--- src/rtl/chnl_pkg.sv ---
// chnl_pkg: shared constants and types for the channel responder
package chnl_pkg;
  localparam int CHNL_DW = 32;
  localparam int CHNL_DEPTH = 32;
  localparam int CHNL_MW = 6;
  typedef logic [CHNL_DW-1:0] chnl_data_t;
  typedef logic [CHNL_MW-1:0] chnl_margin_t;
endpackage

--- src/rtl/chnl_responder_if.sv ---
// chnl_responder_if: channel write side and arbiter pop side of the responder
interface chnl_responder_if;
  import chnl_pkg::*;
  chnl_data_t   ch_data_i;
  logic         ch_valid_i;
  logic         ch_ready_o;
  chnl_margin_t ch_margin_o;
  logic         en_i;
  chnl_data_t   a_data_o;
  logic         a_req_o;
  logic         a_ack_i;
  logic [15:0]  acc_cnt_o;
  modport slave (
    input  ch_data_i, ch_valid_i, en_i, a_ack_i,
    output ch_ready_o, ch_margin_o, a_data_o, a_req_o, acc_cnt_o
  );
  modport master (
    output ch_data_i, ch_valid_i, en_i, a_ack_i,
    input  ch_ready_o, ch_margin_o, a_data_o, a_req_o, acc_cnt_o
  );
endinterface

--- src/rtl/chnl_fifo.sv ---
// chnl_fifo: synchronous FIFO with first-word-fall-through output
module chnl_fifo
  import chnl_pkg::*;
#(
  parameter int DW    = CHNL_DW,
  parameter int DEPTH = CHNL_DEPTH,
  parameter int MW    = $clog2(DEPTH) + 1
) (
  input  logic          clk_i,
  input  logic          rstn_i,
  input  logic          i_push,
  input  logic          i_pop,
  input  logic [DW-1:0] i_din,
  output logic [DW-1:0] o_dout,
  output logic          o_full,
  output logic          o_empty,
  output logic [MW-1:0] o_count
);
  localparam int AW = $clog2(DEPTH);
  logic [DW-1:0] r_mem [DEPTH];
  logic [AW-1:0] r_wr_ptr;
  logic [AW-1:0] r_rd_ptr;
  logic [MW-1:0] r_count;
  always_ff @(posedge clk_i)
    if (i_push) r_mem[r_wr_ptr] <= i_din;
  always_ff @(posedge clk_i or negedge rstn_i)
    if (!rstn_i) begin
      r_wr_ptr <= '0;
      r_rd_ptr <= '0;
      r_count  <= '0;
    end else begin
      if (i_push) r_wr_ptr <= r_wr_ptr + AW'(1);
      if (i_pop) r_rd_ptr <= r_rd_ptr + AW'(1);
      r_count <= r_count + MW'(i_push) - MW'(i_pop);
    end
  assign o_full  = r_count == MW'(DEPTH);
  assign o_empty = r_count == '0;
  // empty head reads as zero so a stale entry never leaks to the arbiter
  assign o_dout  = o_empty ? '0 : r_mem[r_rd_ptr];
  assign o_count = r_count;
endmodule

--- src/rtl/chnl_responder.sv ---
// chnl_responder: receiving end of the valid/ready channel; buffers words for the arbiter
module chnl_responder
  import chnl_pkg::*;
(
  input logic             clk_i,
  input logic             rstn_i,
  chnl_responder_if.slave ch
);
  logic         r_init;
  chnl_margin_t r_margin;
  logic [15:0]  r_acc_cnt;
  logic         w_push;
  logic         w_pop;
  logic         w_full;
  logic         w_empty;
  chnl_margin_t w_count;
  chnl_data_t   w_dout;
  assign ch.ch_ready_o  = r_init && ch.en_i && !w_full;
  assign w_push         = ch.ch_valid_i && ch.ch_ready_o;
  assign w_pop          = ch.a_ack_i && !w_empty;
  assign ch.a_req_o     = !w_empty;
  assign ch.a_data_o    = w_dout;
  assign ch.ch_margin_o = r_margin;
  assign ch.acc_cnt_o   = r_acc_cnt;
  chnl_fifo #(
    .DW    (CHNL_DW),
    .DEPTH (CHNL_DEPTH),
    .MW    (CHNL_MW)
  ) u_fifo (
    .clk_i   (clk_i),
    .rstn_i  (rstn_i),
    .i_push  (w_push),
    .i_pop   (w_pop),
    .i_din   (ch.ch_data_i),
    .o_dout  (w_dout),
    .o_full  (w_full),
    .o_empty (w_empty),
    .o_count (w_count)
  );
  // margin is held in its own register so it moves on the same edge as the FIFO count
  always_ff @(posedge clk_i or negedge rstn_i)
    if (!rstn_i) begin
      r_init    <= 1'b0;
      r_margin  <= CHNL_MW'(CHNL_DEPTH);
      r_acc_cnt <= '0;
    end else begin
      r_init   <= 1'b1;
      r_margin <= CHNL_MW'(CHNL_DEPTH) - (w_count + CHNL_MW'(w_push) - CHNL_MW'(w_pop));
      if (w_push) r_acc_cnt <= r_acc_cnt + 16'd1;
    end
endmodule

--- src/flat_wrapper.sv ---
// flat-port wrapper written by rule: the top's interface ports become plain ports
module chnl_responder_flat import chnl_pkg::*;
  (clk_i, rstn_i, ch_ch_data_i, ch_ch_valid_i, ch_en_i, ch_a_ack_i, ch_ch_ready_o, ch_ch_margin_o, ch_a_data_o, ch_a_req_o, ch_acc_cnt_o);
  chnl_responder_if ch_i ();
  input logic clk_i;
  input logic rstn_i;
  input wire logic [$bits(ch_i.ch_data_i)-1:0] ch_ch_data_i;
  input wire logic [$bits(ch_i.ch_valid_i)-1:0] ch_ch_valid_i;
  input wire logic [$bits(ch_i.en_i)-1:0] ch_en_i;
  input wire logic [$bits(ch_i.a_ack_i)-1:0] ch_a_ack_i;
  output wire logic [$bits(ch_i.ch_ready_o)-1:0] ch_ch_ready_o;
  output wire logic [$bits(ch_i.ch_margin_o)-1:0] ch_ch_margin_o;
  output wire logic [$bits(ch_i.a_data_o)-1:0] ch_a_data_o;
  output wire logic [$bits(ch_i.a_req_o)-1:0] ch_a_req_o;
  output wire logic [$bits(ch_i.acc_cnt_o)-1:0] ch_acc_cnt_o;
  assign ch_i.ch_data_i = ch_ch_data_i;
  assign ch_i.ch_valid_i = ch_ch_valid_i;
  assign ch_i.en_i = ch_en_i;
  assign ch_i.a_ack_i = ch_a_ack_i;
  assign ch_ch_ready_o = ch_i.ch_ready_o;
  assign ch_ch_margin_o = ch_i.ch_margin_o;
  assign ch_a_data_o = ch_i.a_data_o;
  assign ch_a_req_o = ch_i.a_req_o;
  assign ch_acc_cnt_o = ch_i.acc_cnt_o;
  chnl_responder u_core (.clk_i(clk_i), .rstn_i(rstn_i), .ch(ch_i));
endmodule
--- config.mk ---
export PLATFORM = ihp-sg13g2
export DESIGN_NAME = chnl_responder_flat
export DESIGN_NICKNAME = d
export VERILOG_FILES = /design/src/rtl/chnl_pkg.sv /design/src/rtl/chnl_responder_if.sv /design/src/rtl/chnl_fifo.sv /design/src/rtl/chnl_responder.sv /design/src/flat_wrapper.sv
export SDC_FILE = /design/constraint.sdc
export NUM_CORES = 1
export LEC_CHECK = 0
export ABC_CLOCK_PERIOD_IN_PS = 1500
export BUFFER_PORTS_ARGS = -buffer_cell sg13g2_buf_2
export CAP_MARGIN = 20
export CELL_PAD_IN_SITES_DETAIL_PLACEMENT = 1
export CELL_PAD_IN_SITES_GLOBAL_PLACEMENT = 1
export CORE_MARGIN = 24
export CORE_UTILIZATION = 35
export DETAILED_ROUTE_END_ITERATION = 8
export PLACE_DENSITY = 0.62
export SLEW_MARGIN = 20
export SYNTH_ARGS = -nofsm -noshare
export SYNTH_HDL_FRONTEND = slang
export SYNTH_SLANG_ARGS = --single-unit
export TNS_END_PERCENT = 10
--- constraint.sdc ---
create_clock -name clk_i -period 1.5 [get_ports clk_i]
set_input_delay 0.225 -clock clk_i [delete_from_list [all_inputs] [get_ports clk_i]]
set_output_delay 0.225 -clock clk_i [all_outputs]
set_load 0.03 [all_outputs]
==> results of run 1 <==
## per-layer routing
| metal | vias up | GRT usage [%] | wire length, µm |
|---|---|---|---|
| Metal1 | 15920 | - | - |
| Metal3 | 156 | 14.31 | 95240 |
| Metal5 | - | 0 | 0 |
| Metal2 | 13980 | 18.59 | 103600 |
| Metal4 | 0 | 0.05778 | 1339 |
## through the flow
| step | area (µm²) | TNS, ns | util (%) | power (mW) |
|---|---|---|---|---|
| 6_report | 117500 | -23.72 | 45.29 | 111.4 |
| 5_1_grt | 117500 | -95.72 | 45.29 | 115.7 |
| 4_1_cts | 116000 | -60.45 | 44.71 | 111.4 |
| 3_5_place_dp | 105200 | -49.21 | 40.54 | 82.35 |
| 3_3_place_gp | 105200 | -46.30 | 40.54 | 82.04 |
| 2_1_floorplan | 99300 | 0 | - | 70.62 |
## registers in the layout, summed over array words and instances (netlist names)
signal,flops
u_core.ch.ch_margin_o,6
u_core.u_fifo.r_wr_ptr,5
u_core.ch.acc_cnt_o,16
u_core.u_fifo.r_mem,1024
u_core.u_fifo.o_count,5
u_core.u_fifo.r_rd_ptr,5
u_core.r_init,1
## cell type report
type,instances,area share [%]
sequential,1062,44.28
antenna,1,0.004632
inverter,74,0.3582
multi-input combinational,1937,28.97
tie,1025,6.331
clock buffer,187,7.219
clock inverter,1,0.006177
timing repair buffer,891,12.83
## layout by cell type, fill, tap and decap left out, types with 18 or more instances in the layout
cell type,n
nand2b_1,37
dfrbpq_1,1057
mux4_1,192
buf_16,294
buf_4,74
nand2_1,22
nand2_2,18
mux2_1,1152
a221oi_1,34
buf_1,292
xnor2_1,24
nor4_2,18
o21ai_1,104
inv_1,70
a22oi_1,38
buf_2,182
buf_8,210
dlygate4sd3_1,26
nor2_1,200
tiehi,1025
## what timing repair did
item / in CTS / in global routing
resized for setup: 205 / 107
hold buffers: 24 / 2
endpoints found under the hold margin: 78 / 8
pin swaps: 44 / 39
setup buffers: 27 / 50
cloned: 0 / 0
endpoints found under the setup margin: 419 / 948
## power groups by stage
stage / clock, mW / sequential (mW) / combinational (mW)
final: 27.4 / 52.1 / 32.0
after global routing: 28.7 / 52.7 / 34.4
after CTS: 27.6 / 52.1 / 31.7
after detailed placement: 0 / 52.4 / 29.9
after global placement: 0 / 52.3 / 29.8
after floorplan: 0 / 51.3 / 19.3
## final timing paths
path                                                             from                                     to  slack (ns)  cells after the start
worst max-delay path            u_core.u_fifo.r_rd_ptr[1]$_DFFE_PN0P_                        ch_a_data_o[20]       -0.79                     11
worst min-delay path                                  ch_ch_data_i[2]   u_core.u_fifo.r_mem[31][2]$_DFFE_PP_        0.10                      2
worst max register to register     u_core.u_fifo.o_count[2]$_DFF_PN0_  u_core.u_fifo.r_mem[16][25]$_DFFE_PP_       -0.06                     11
worst min register to register    u_core.ch.acc_cnt_o[15]$_DFFE_PN0P_    u_core.ch.acc_cnt_o[15]$_DFFE_PN0P_        0.28                      1
max in group asynchronous                                      rstn_i    u_core.ch.acc_cnt_o[15]$_DFFE_PN0P_        0.63                      4
min in group asynchronous                                      rstn_i     u_core.ch.ch_margin_o[0]$_DFF_PN0_        0.43                      2
## cells by family (layout without fill, tap and decap cells)
group                  after synthesis  in the layout  synth area share [%]
AO/OA/AOI/OAI                      182            182                 2.082
XOR/XNOR                            31             31                0.4899
buffers and inverters              482           1153                 6.587
flip-flops                        1062           1062                 56.64
multiplexers                      1344           1344                 30.72
other                                1           1026              0.007901
AND/OR/NAND/NOR                    380            380                 3.476
==> flow_metrics.tcl, run 1 <==
set metrics [dict create \
    multi_input_area_um2 34030 \
    clk_latency_ns 0.42 \
    final.setup.worst_slack_ns -0.7856 \
    cp_cell_sequence "buf_16 -> buf_16 -> buf_2 -> buf_8 -> mux4_1 -> inv_1 -> a22oi_1 -> o21ai_1 -> a221oi_1 -> buf_2 -> buf_8" \
    tapCellCount 0 \
    crit_path_end_kind "output port" \
    vias_per_cell 5.804 \
    violations "fanout limit, setup timing" \
    intPower_mw 86.34 \
    switchingPower_mw 25.07 \
    crit_family "compound AO/OA/AOI/OAI gates" \
    htree_levels 5 \
    dpl.hpwl_mm 147.6 \
    cts.sinks 1062 \
    ant_nets 0 \
    cts_tree "built" \
    max_freq_mhz 437.5 \
    hold_slack_ns 0.1011 \
    layout.nets 5210 \
    final_max_slew_viol_count 0 \
    synthFlopType "dfrbpq_1" \
    slew_headroom_pct 81.92 \
    synth_commonest_cells "mux2_1, dfrbpq_1, nor2_1" \
    min_period_over_period_pct 152.4 \
    ios 93 \
    required_ns 1.27 \
    grt_max_degree 17 \
    synth_area_um2 91860 \
    synth_most_common_cell "mux2_1" \
    start_kind "register" \
    swShare_pct 22.50 \
    cap_violations 0 \
    power_frac_seq_pct 46.7 \
    drt-initial-drc-count 885 \
    synth_area_leader_cell "dfrbpq_1" \
    yosysSeqAreaShare_pct 56.64 \
    vias 30060 \
    fillers 15620 \
    ys_seq_elements 1062 \
    cts-root-buf "buf_16" \
    routedWlPerCell_um 38.66 \
    p_per_area_nw_per_um2 948.3 \
    critPathBufInv 7 \
    synth.distinct_cells 37 \
    grt-ovfl-total 0 \
    io_buffers 92 \
    setup_violations 162 \
    p_leak_nw 9461 \
    wl_mm 200.2 \
    crit_type "reg -> out" \
    synth.avg_cell_area_um2 26.38 \
    die_area_um2 313900 \
    first_global_vias 34380 \
    regArea_um2 52040 \
    drt_first_pass_iters 4 \
    skew_ns 0.02151 \
    timing.final.hold_violations 0 \
    place_ws_ns -0.6879 \
    max_stage_delay_ns 0.39 \
    die_h_um 560.3 \
    netlist_top_cells_area "dfrbpq_1, mux2_1, mux4_1, buf_8, nor2_1" \
    areaGrowthSynthToFinish_pct 27.91 \
    cts_buffers 182 \
    cp.arrival_ns 2.06 \
    layout-drive-gt1-share_pct 15.97 \
    path_clk_slew_ns 0.02 \
    pwr-share-clk_pct 24.6 \
    fin_crit_ns 2.286 \
    cpMaxStageDelayCell "a221oi_1" \
    run_status "complete, but fails checks" \
    drv_fanout 1 \
    antenna_found_initial 1 \
    cts_buffer_depth 4 \
    grt_pass1_wl_mm 289.1 \
    core_area_um2 259400 \
    tightestPinTransition_ns 0.4534 \
    initial_core_util_pct 35.41 \
    stdcell_count 5178 \
    rows 134 \
    ys_warn_count 1 \
    hold_class "in -> reg" \
    synthCells 3482 \
    post-route-drc-count 0 \
    dpl.cell_count 4897 \
    routabilityCongestion 0.4648 \
    synth_top_area_share_pct 56.64 \
    ir_drop_v 0.01445 \
    die_x_um 560.3 \
    power.share.combinational_pct 28.7 \
    path_max_fanout 6 \
    rsz0062_at_grt "true" \
    track_usage_pct 8.151 \
]
Note: power is estimated with default switching activity, not from simulation.
==> run 2: changes to the inputs <==
--- a/config.mk
+++ b/config.mk
@@ -5,6 +5,7 @@
 export SDC_FILE = /design/constraint.sdc
 export NUM_CORES = 1
 export LEC_CHECK = 0
+export ABC_AREA = 1
 export ABC_CLOCK_PERIOD_IN_PS = 1500
 export BUFFER_PORTS_ARGS = -buffer_cell sg13g2_buf_2
 export CAP_MARGIN = 20
@@ -13,7 +14,7 @@
 export CORE_MARGIN = 24
 export CORE_UTILIZATION = 35
 export DETAILED_ROUTE_END_ITERATION = 8
-export PLACE_DENSITY = 0.62
+export PLACE_DENSITY = 0.66
 export SLEW_MARGIN = 20
 export SYNTH_ARGS = -nofsm -noshare
 export SYNTH_HDL_FRONTEND = slang
==> run 2 against run 1 <==
  * The flow still finishes with violations (fanout limit, setup timing)
  * First-iteration DRC count increased by 130%
  * Global-route usage grew 1.8 points
  * Utilization grew 3.1 points
  * Hold slack better by 0.020 ns
  * Sequential share of layout area down 2.6 points
  * Power is 3.7% higher
  * Sequential power decreased by 4.0%
  * Routed wire length grew 24%
  * Worst setup slack better by 0.18 ns
  * Highest routed layer is now Metal5
==> flow_metrics.tcl, run 2 <==
set metrics [dict create \
    run_status "complete, but fails checks" \
    violations "fanout limit, setup timing" \
    wl_metal3_mm 110.2 \
    crit_path_end_kind "output port" \
    drt-initial-drc-count 2020 \
    drt_first_pass_iters 5 \
    grt_max_degree 17 \
    timing.final.hold_violations 0 \
    max_stage_delay_ns 0.25 \
    post-route-drc-count 0 \
    hold_class "in -> reg" \
    regMostFlops "u_core.u_fifo.r_mem" \
    cp_cell_sequence "nor2_2 -> buf_8 -> buf_16 -> buf_16 -> buf_16 -> a221oi_1 -> o21ai_1 -> nand3_1 -> and2_2 -> a21oi_2 -> buf_8 -> buf_16" \
    synthFlopType "dfrbpq_1" \
    clk_latency_ns 0.43 \
    cts_tree "built" \
    routedWlPerCell_um 33.00 \
    synth_area_leader_cell "dfrbpq_1" \
    tapCellCount 0 \
    cpMaxStageDelayCell "dfrbpq_2" \
    regArea_um2 52040 \
    slew_headroom_pct 76.53 \
    final_max_slew_viol_count 0 \
    routabilityCongestion 0.4569 \
    synth_commonest_cells "nand2_1, dfrbpq_1, o21ai_1" \
    die_h_um 557.4 \
    layout.nets 7553 \
    io_buffers 92 \
    fillers 16930 \
    largest_register_ffs 1024 \
    skew_ns 0.01347 \
    p_per_area_nw_per_um2 925.9 \
    rsz0062_at_grt "true" \
    path_clk_slew_ns 0.03 \
    final_cell_mix "nand2_1, dfrbpq_1, o21ai_1, tiehi, nand3_1" \
    fin_util_pct 48.37 \
    ys_warn_count 1 \
    netlist_top_cells_area "dfrbpq_1, o21ai_1, nand2_1, nand3_1, nand2b_1" \
    track_usage_pct 9.955 \
    metal4_length_mm 4.755 \
    synthCells 5558 \
    layout-drive-gt1-share_pct 16.49 \
    multi_input_area_um2 34020 \
    ir_drop_v 0.04945 \
    synth_top_area_share_pct 57.30 \
    crit_top_cell "buf_16" \
    layout_commonest_cell "nand2_1" \
    yosysSeqAreaShare_pct 57.30 \
    synth.avg_cell_area_um2 16.34 \
    p_leak_nw 8612 \
    drv_fanout 2 \
    finalPower_mw 115.5 \
    die_x_um 557.4 \
    ys_seq_elements 1062 \
    required_ns 1.27 \
    synth_most_common_cell "nand2_1" \
    vias 44130 \
    grt_pass1_wl_mm 358.7 \
    antenna_found_initial 1 \
    cts_buffers 182 \
    start_kind "register" \
    setup_violations 972 \
    path_max_fanout 7 \
    cts_buffer_depth 4 \
    cap_violations 0 \
    tightestPinTransition_ns 0.5885 \
    first_global_vias 46160 \
    min_period_over_period_pct 140.4 \
    drt-metal2-wl_mm 133.4 \
    ios 93 \
    cts-root-buf "buf_16" \
    initial_core_util_pct 35.20 \
    grt-ovfl-total 0 \
    vias_per_cell 5.862 \
    synth.distinct_cells 28 \
    crit_type "reg -> out" \
    fin_crit_ns 2.106 \
    die_area_um2 310600 \
    ant_nets 0 \
    wl_mm 248.4 \
    htree_levels 5 \
    core_area_um2 258000 \
    areaGrowthSynthToFinish_pct 37.42 \
    cp.arrival_ns 1.88 \
    final.setup.worst_slack_ns -0.6061 \
    cts.sinks 1062 \
    synth_area_um2 90800 \
    max_freq_mhz 474.8 \
    rows 134 \
    dpl.hpwl_mm 186.2 \
]
## run 2: cell types whose count changed in the layout (fill, tap and decap cells not counted), moves of 127 or more
cell      delta
a21oi_1    +143
nor2_1     -179
nand3_1    +652
nand2_1   +1168
o21ai_1    +940
nand2b_1   +462
mux4_1     -192
buf_8      +127
mux2_1    -1151
## run 2: report_power, final
group | internal, mW | switching (mW) | total, mW
clock | 18.1 | 9.24 | 27.4
combinational | 19.2 | 19.0 | 38.2
sequential | 47.6 | 2.35 | 50.0
total | 85.0 | 30.6 | 116
## run 2: metrics by stage
step	hold slack, ns	instance area [µm²]	worst slack [ns]	instances	setup TNS (ns)
6_report	0.1211	124800	-0.6061	7528	-101.79
5_1_grt	0.04096	124800	-0.8162	7528	-263.58
4_1_cts	0.01175	121400	-0.7538	7451	-87.33
3_5_place_dp	0.2774	109400	-0.6167	7228	-115.75
3_3_place_gp	0.2728	109400	-0.5062	7227	-93.26
2_1_floorplan	0.2654	98240	-0.01868	6582	-0.01868
## run 2: path summary, 6_finish.rpt
check	startpoint	to	slack, ns	cells past startpoint
hold reg to reg	u_core.u_fifo.r_mem[16][1]$_DFFE_PP_	u_core.u_fifo.r_mem[16][1]$_DFFE_PP_	0.28	2
min in group asynchronous	rstn_i	u_core.ch.ch_margin_o[3]$_DFF_PN0_	0.43	2
setup / recovery	u_core.u_fifo.r_rd_ptr[0]$_DFFE_PN0P_	ch_a_data_o[15]	-0.61	12
max in group asynchronous	rstn_i	u_core.ch.acc_cnt_o[6]$_DFFE_PN0P_	0.63	4
setup reg to reg	u_core.ch.ch_margin_o[0]$_DFF_PN0_	u_core.u_fifo.r_mem[24][22]$_DFFE_PP_	-0.22	16
hold / removal	ch_ch_data_i[17]	u_core.u_fifo.r_mem[2][17]$_DFFE_PP_	0.12	3
## run 2: per-layer routing
| layer | part of all wire [%] | global-route usage [%] |
|---|---|---|
| Metal2 | 54 | 23.96 |
| Metal3 | 44 | 16.46 |
| Metal4 | 1.9 | 0.07154 |
| Metal5 | 0.014 | 0 |
## run 2: area by class of cell
cell class / instances / share of cell area, %
clock inverters: 1 / 0.005816
repair buffers: 1291 / 17.94
tie cells: 1025 / 5.962
multi-input cells: 3894 / 27.26
inverters: 60 / 0.2894
diodes: 8 / 0.03490
clock buffers: 187 / 6.798
flip-flops and latches: 1062 / 41.71
## run 2: repair_timing
action / 4_1_cts / 5_1_grt
hold buffers: 2 / 0
hold endpoints to repair: 5 / 0
endpoints found under the setup margin: 1026 / 1069
gates cloned: 0 / 0
pin swaps: 132 / 147
setup buffers: 42 / 78
resized for setup: 401 / 291
## run 2: cells by family (layout without fill, tap and decap cells)
family / after synthesis / in the layout / share of synthesized area [%]
other: 1 / 1033 / 0.007993
AND/OR/NAND/NOR: 2523 / 2523 / 22.72
multiplexers: 1 / 1 / 0.01998
AO/OA/AOI/OAI: 1340 / 1340 / 13.62
flip-flops: 1062 / 1062 / 57.30
XOR/XNOR: 30 / 30 / 0.4796
buffers and inverters: 601 / 1539 / 5.863
## run 2: critical path: cells and delay by family, from the launching register on
kind	cells	cell delay, ns
buffers and inverters	6	0.55
AO/OA/AOI/OAI	3	0.39
flip-flops	1	0.25
AND/OR/NAND/NOR	3	0.25
==> run 3: changes to the inputs <==
--- a/config.mk
+++ b/config.mk
@@ -7,14 +7,14 @@
 export LEC_CHECK = 0
 export ABC_AREA = 1
 export ABC_CLOCK_PERIOD_IN_PS = 1500
-export BUFFER_PORTS_ARGS = -buffer_cell sg13g2_buf_2
 export CAP_MARGIN = 20
 export CELL_PAD_IN_SITES_DETAIL_PLACEMENT = 1
 export CELL_PAD_IN_SITES_GLOBAL_PLACEMENT = 1
 export CORE_MARGIN = 24
 export CORE_UTILIZATION = 35
 export DETAILED_ROUTE_END_ITERATION = 8
-export PLACE_DENSITY = 0.66
+export DONT_BUFFER_PORTS = 1
+export PLACE_DENSITY = 0.69
 export SLEW_MARGIN = 20
 export SYNTH_ARGS = -nofsm -noshare
 export SYNTH_HDL_FRONTEND = slang
==> run 3 against run 2 <==
  * First-iteration DRC count grew 5.5%
  * Critical endpoint is now ch_a_data_o[9]
  * The flow still finishes with violations (fanout limit, setup timing)
  * Worst setup slack lost 0.051 ns
  * Clock power is essentially flat
  * Clock skew shrank 0.0012 ns
  * Utilization shrank 0.77 points
==> flow_metrics.tcl, run 3 (same netlist as run 2, synthesis figures left out) <==
set metrics [dict create \
    finalPower_mw 114.8 \
    ir_drop_v 0.08265 \
    min_period_over_period_pct 143.8 \
    drt-initial-drc-count 2131 \
    crit_path_end_kind "output port" \
    layout_commonest_cell "nand2_1" \
    p_per_area_nw_per_um2 934.4 \
    ff2ff_setup_slack_ns -0.17 \
    regArea_um2 52040 \
    track_usage_pct 9.793 \
    cts.sinks 1062 \
    stdcell_count 7444 \
    wl_mm 243.9 \
    areaGrowthSynthToFinish_pct 35.24 \
    routabilityCongestion 0.4578 \
    layout.nets 7477 \
    max_freq_mhz 463.5 \
    initial_core_util_pct 35.20 \
    drt_first_pass_iters 5 \
    dpl.cell_count 7154 \
    cts_tree "built" \
    cts_buffers 182 \
    layout-drive-gt1-share_pct 15.44 \
    final.setup.worst_slack_ns -0.6575 \
    start_kind "register" \
    tightestPinTransition_ns 0.4259 \
    die_h_um 557.4 \
    hold_slack_ns 0.1029 \
    slew_headroom_pct 83.01 \
    final.setup.tns_ns -50.50 \
    hold_class "in -> reg" \
    path_clk_slew_ns 0.03 \
    setup_violations 710 \
    ant_nets 0 \
    cp.arrival_ns 1.93 \
    tapCellCount 0 \
    required_ns 1.27 \
    worstSetupStartpoint "u_core.u_fifo.r_rd_ptr[1]$_DFFE_PN0P_" \
    grt_pass1_wl_mm 355.2 \
    first_global_vias 45990 \
    skew_ns 0.01228 \
    dpl.hpwl_mm 179.7 \
    htree_levels 5 \
    p_leak_nw 8684 \
    final_cell_mix "nand2_1, dfrbpq_1, o21ai_1, tiehi, nand3_1" \
    fillers 17090 \
    routedWlPerCell_um 32.76 \
    rr_worst_depth 15 \
    grt-ovfl-total 0 \
    largest_register_ffs 1024 \
    clk_latency_ns 0.43 \
    endpoint "ch_a_data_o[9]" \
    path_max_fanout 8 \
    final_max_slew_viol_count 0 \
    vias 43950 \
    io_buffers 0 \
    core_area_um2 258000 \
    multi_input_area_um2 33980 \
    cts-root-buf "buf_16" \
    r2r-end "u_core.u_fifo.r_mem[20][15]$_DFFE_PP_" \
    ios 93 \
    drv_fanout 1 \
    antenna_found_initial 1 \
    die_x_um 557.4 \
    cap_violations 0 \
    timing.final.hold_violations 0 \
    diodes 0 \
    vias_per_cell 5.904 \
    rows 134 \
    fin_crit_ns 2.157 \
    run_status "complete, but fails checks" \
    regMostFlops "u_core.u_fifo.r_mem" \
    reg2reg_from "u_core.u_fifo.o_count[3]$_DFF_PN0_" \
    cts_buffer_depth 4 \
    crit_type "reg -> out" \
    fin_util_pct 47.61 \
    post-route-drc-count 0 \
    grt_max_degree 39 \
    rsz0062_at_grt "true" \
    violations "fanout limit, setup timing" \
    die_area_um2 310600 \
]
==> run 3: per-stage QoR <==
step	worst slack, ns	cell area (µm²)
2_1_floorplan	-0.01868	98240
3_3_place_gp	-0.6320	108900
3_5_place_dp	-0.8125	108900
4_1_cts	-0.8141	120100
5_1_grt	-0.9136	122800
6_report	-0.6575	122800
==> run 3: worst min-delay path by stage <==
stage	from	end	cells past startpoint
finish	ch_ch_data_i[2]	u_core.u_fifo.r_mem[3][2]$_DFFE_PP_	2
global route	ch_a_ack_i	u_core.u_fifo.o_count[1]$_DFF_PN0_	4
CTS	ch_a_ack_i	u_core.u_fifo.o_count[1]$_DFF_PN0_	4
detailed placement	u_core.u_fifo.r_mem[24][15]$_DFFE_PP_	u_core.u_fifo.r_mem[24][15]$_DFFE_PP_	2
global placement	u_core.u_fifo.r_mem[29][12]$_DFFE_PP_	u_core.u_fifo.r_mem[29][12]$_DFFE_PP_	2
floorplan	u_core.u_fifo.r_mem[24][10]$_DFFE_PP_	u_core.u_fifo.r_mem[24][10]$_DFFE_PP_	2
==> run 3: worst max-delay path: stages (launching register included) <==
cell	delay [ns]
dfrbpq_2	0.19
inv_2	0.04
nor2_2	0.10
buf_8	0.14
buf_2	0.10
buf_8	0.08
buf_4	0.11
a21oi_1	0.08
nand3_1	0.06
nand3_1	0.09
nand3_1	0.07
buf_4	0.10
nand2_1	0.07
a21oi_2	0.10
buf_8	0.10
buf_16	0.07
==> run 3: routing by layer <==
metal / vias to the layer above / global-route usage (%) / wire length (µm) / share of wire [%]
Metal5: - / 0 / 157 / 0.064
Metal4: 10 / 0.1616 / 6299 / 2.6
Metal3: 747 / 15.81 / 106400 / 44
Metal2: 20930 / 23.95 / 131100 / 54
Metal1: 22260 / - / - / -
==> run 3: area by class of cell <==
class / instances / share of cell area [%]
clock buffers: 187 / 6.907
clock inverters: 1 / 0.005910
inverters: 60 / 0.3014
multi-input cells: 3894 / 27.67
flip-flops and latches: 1062 / 42.38
tie cells: 1025 / 6.058
repair buffers: 1215 / 16.68
==> run 3: what timing repair did <==
item | CTS | global route
hold buffers | 12 | 0
resized for setup | 287 | 282
setup buffers | 55 | 65
endpoints found under the hold margin | 75 | 0
endpoints found under the setup margin | 990 | 1048
pin swaps | 106 | 142
==> run 3: report_power, final <==
part	switching, mW	total, mW	internal, mW
Combinational	18.9	37.4	18.5
Clock	9.22	27.4	18.1
Sequential	2.35	50.0	47.6
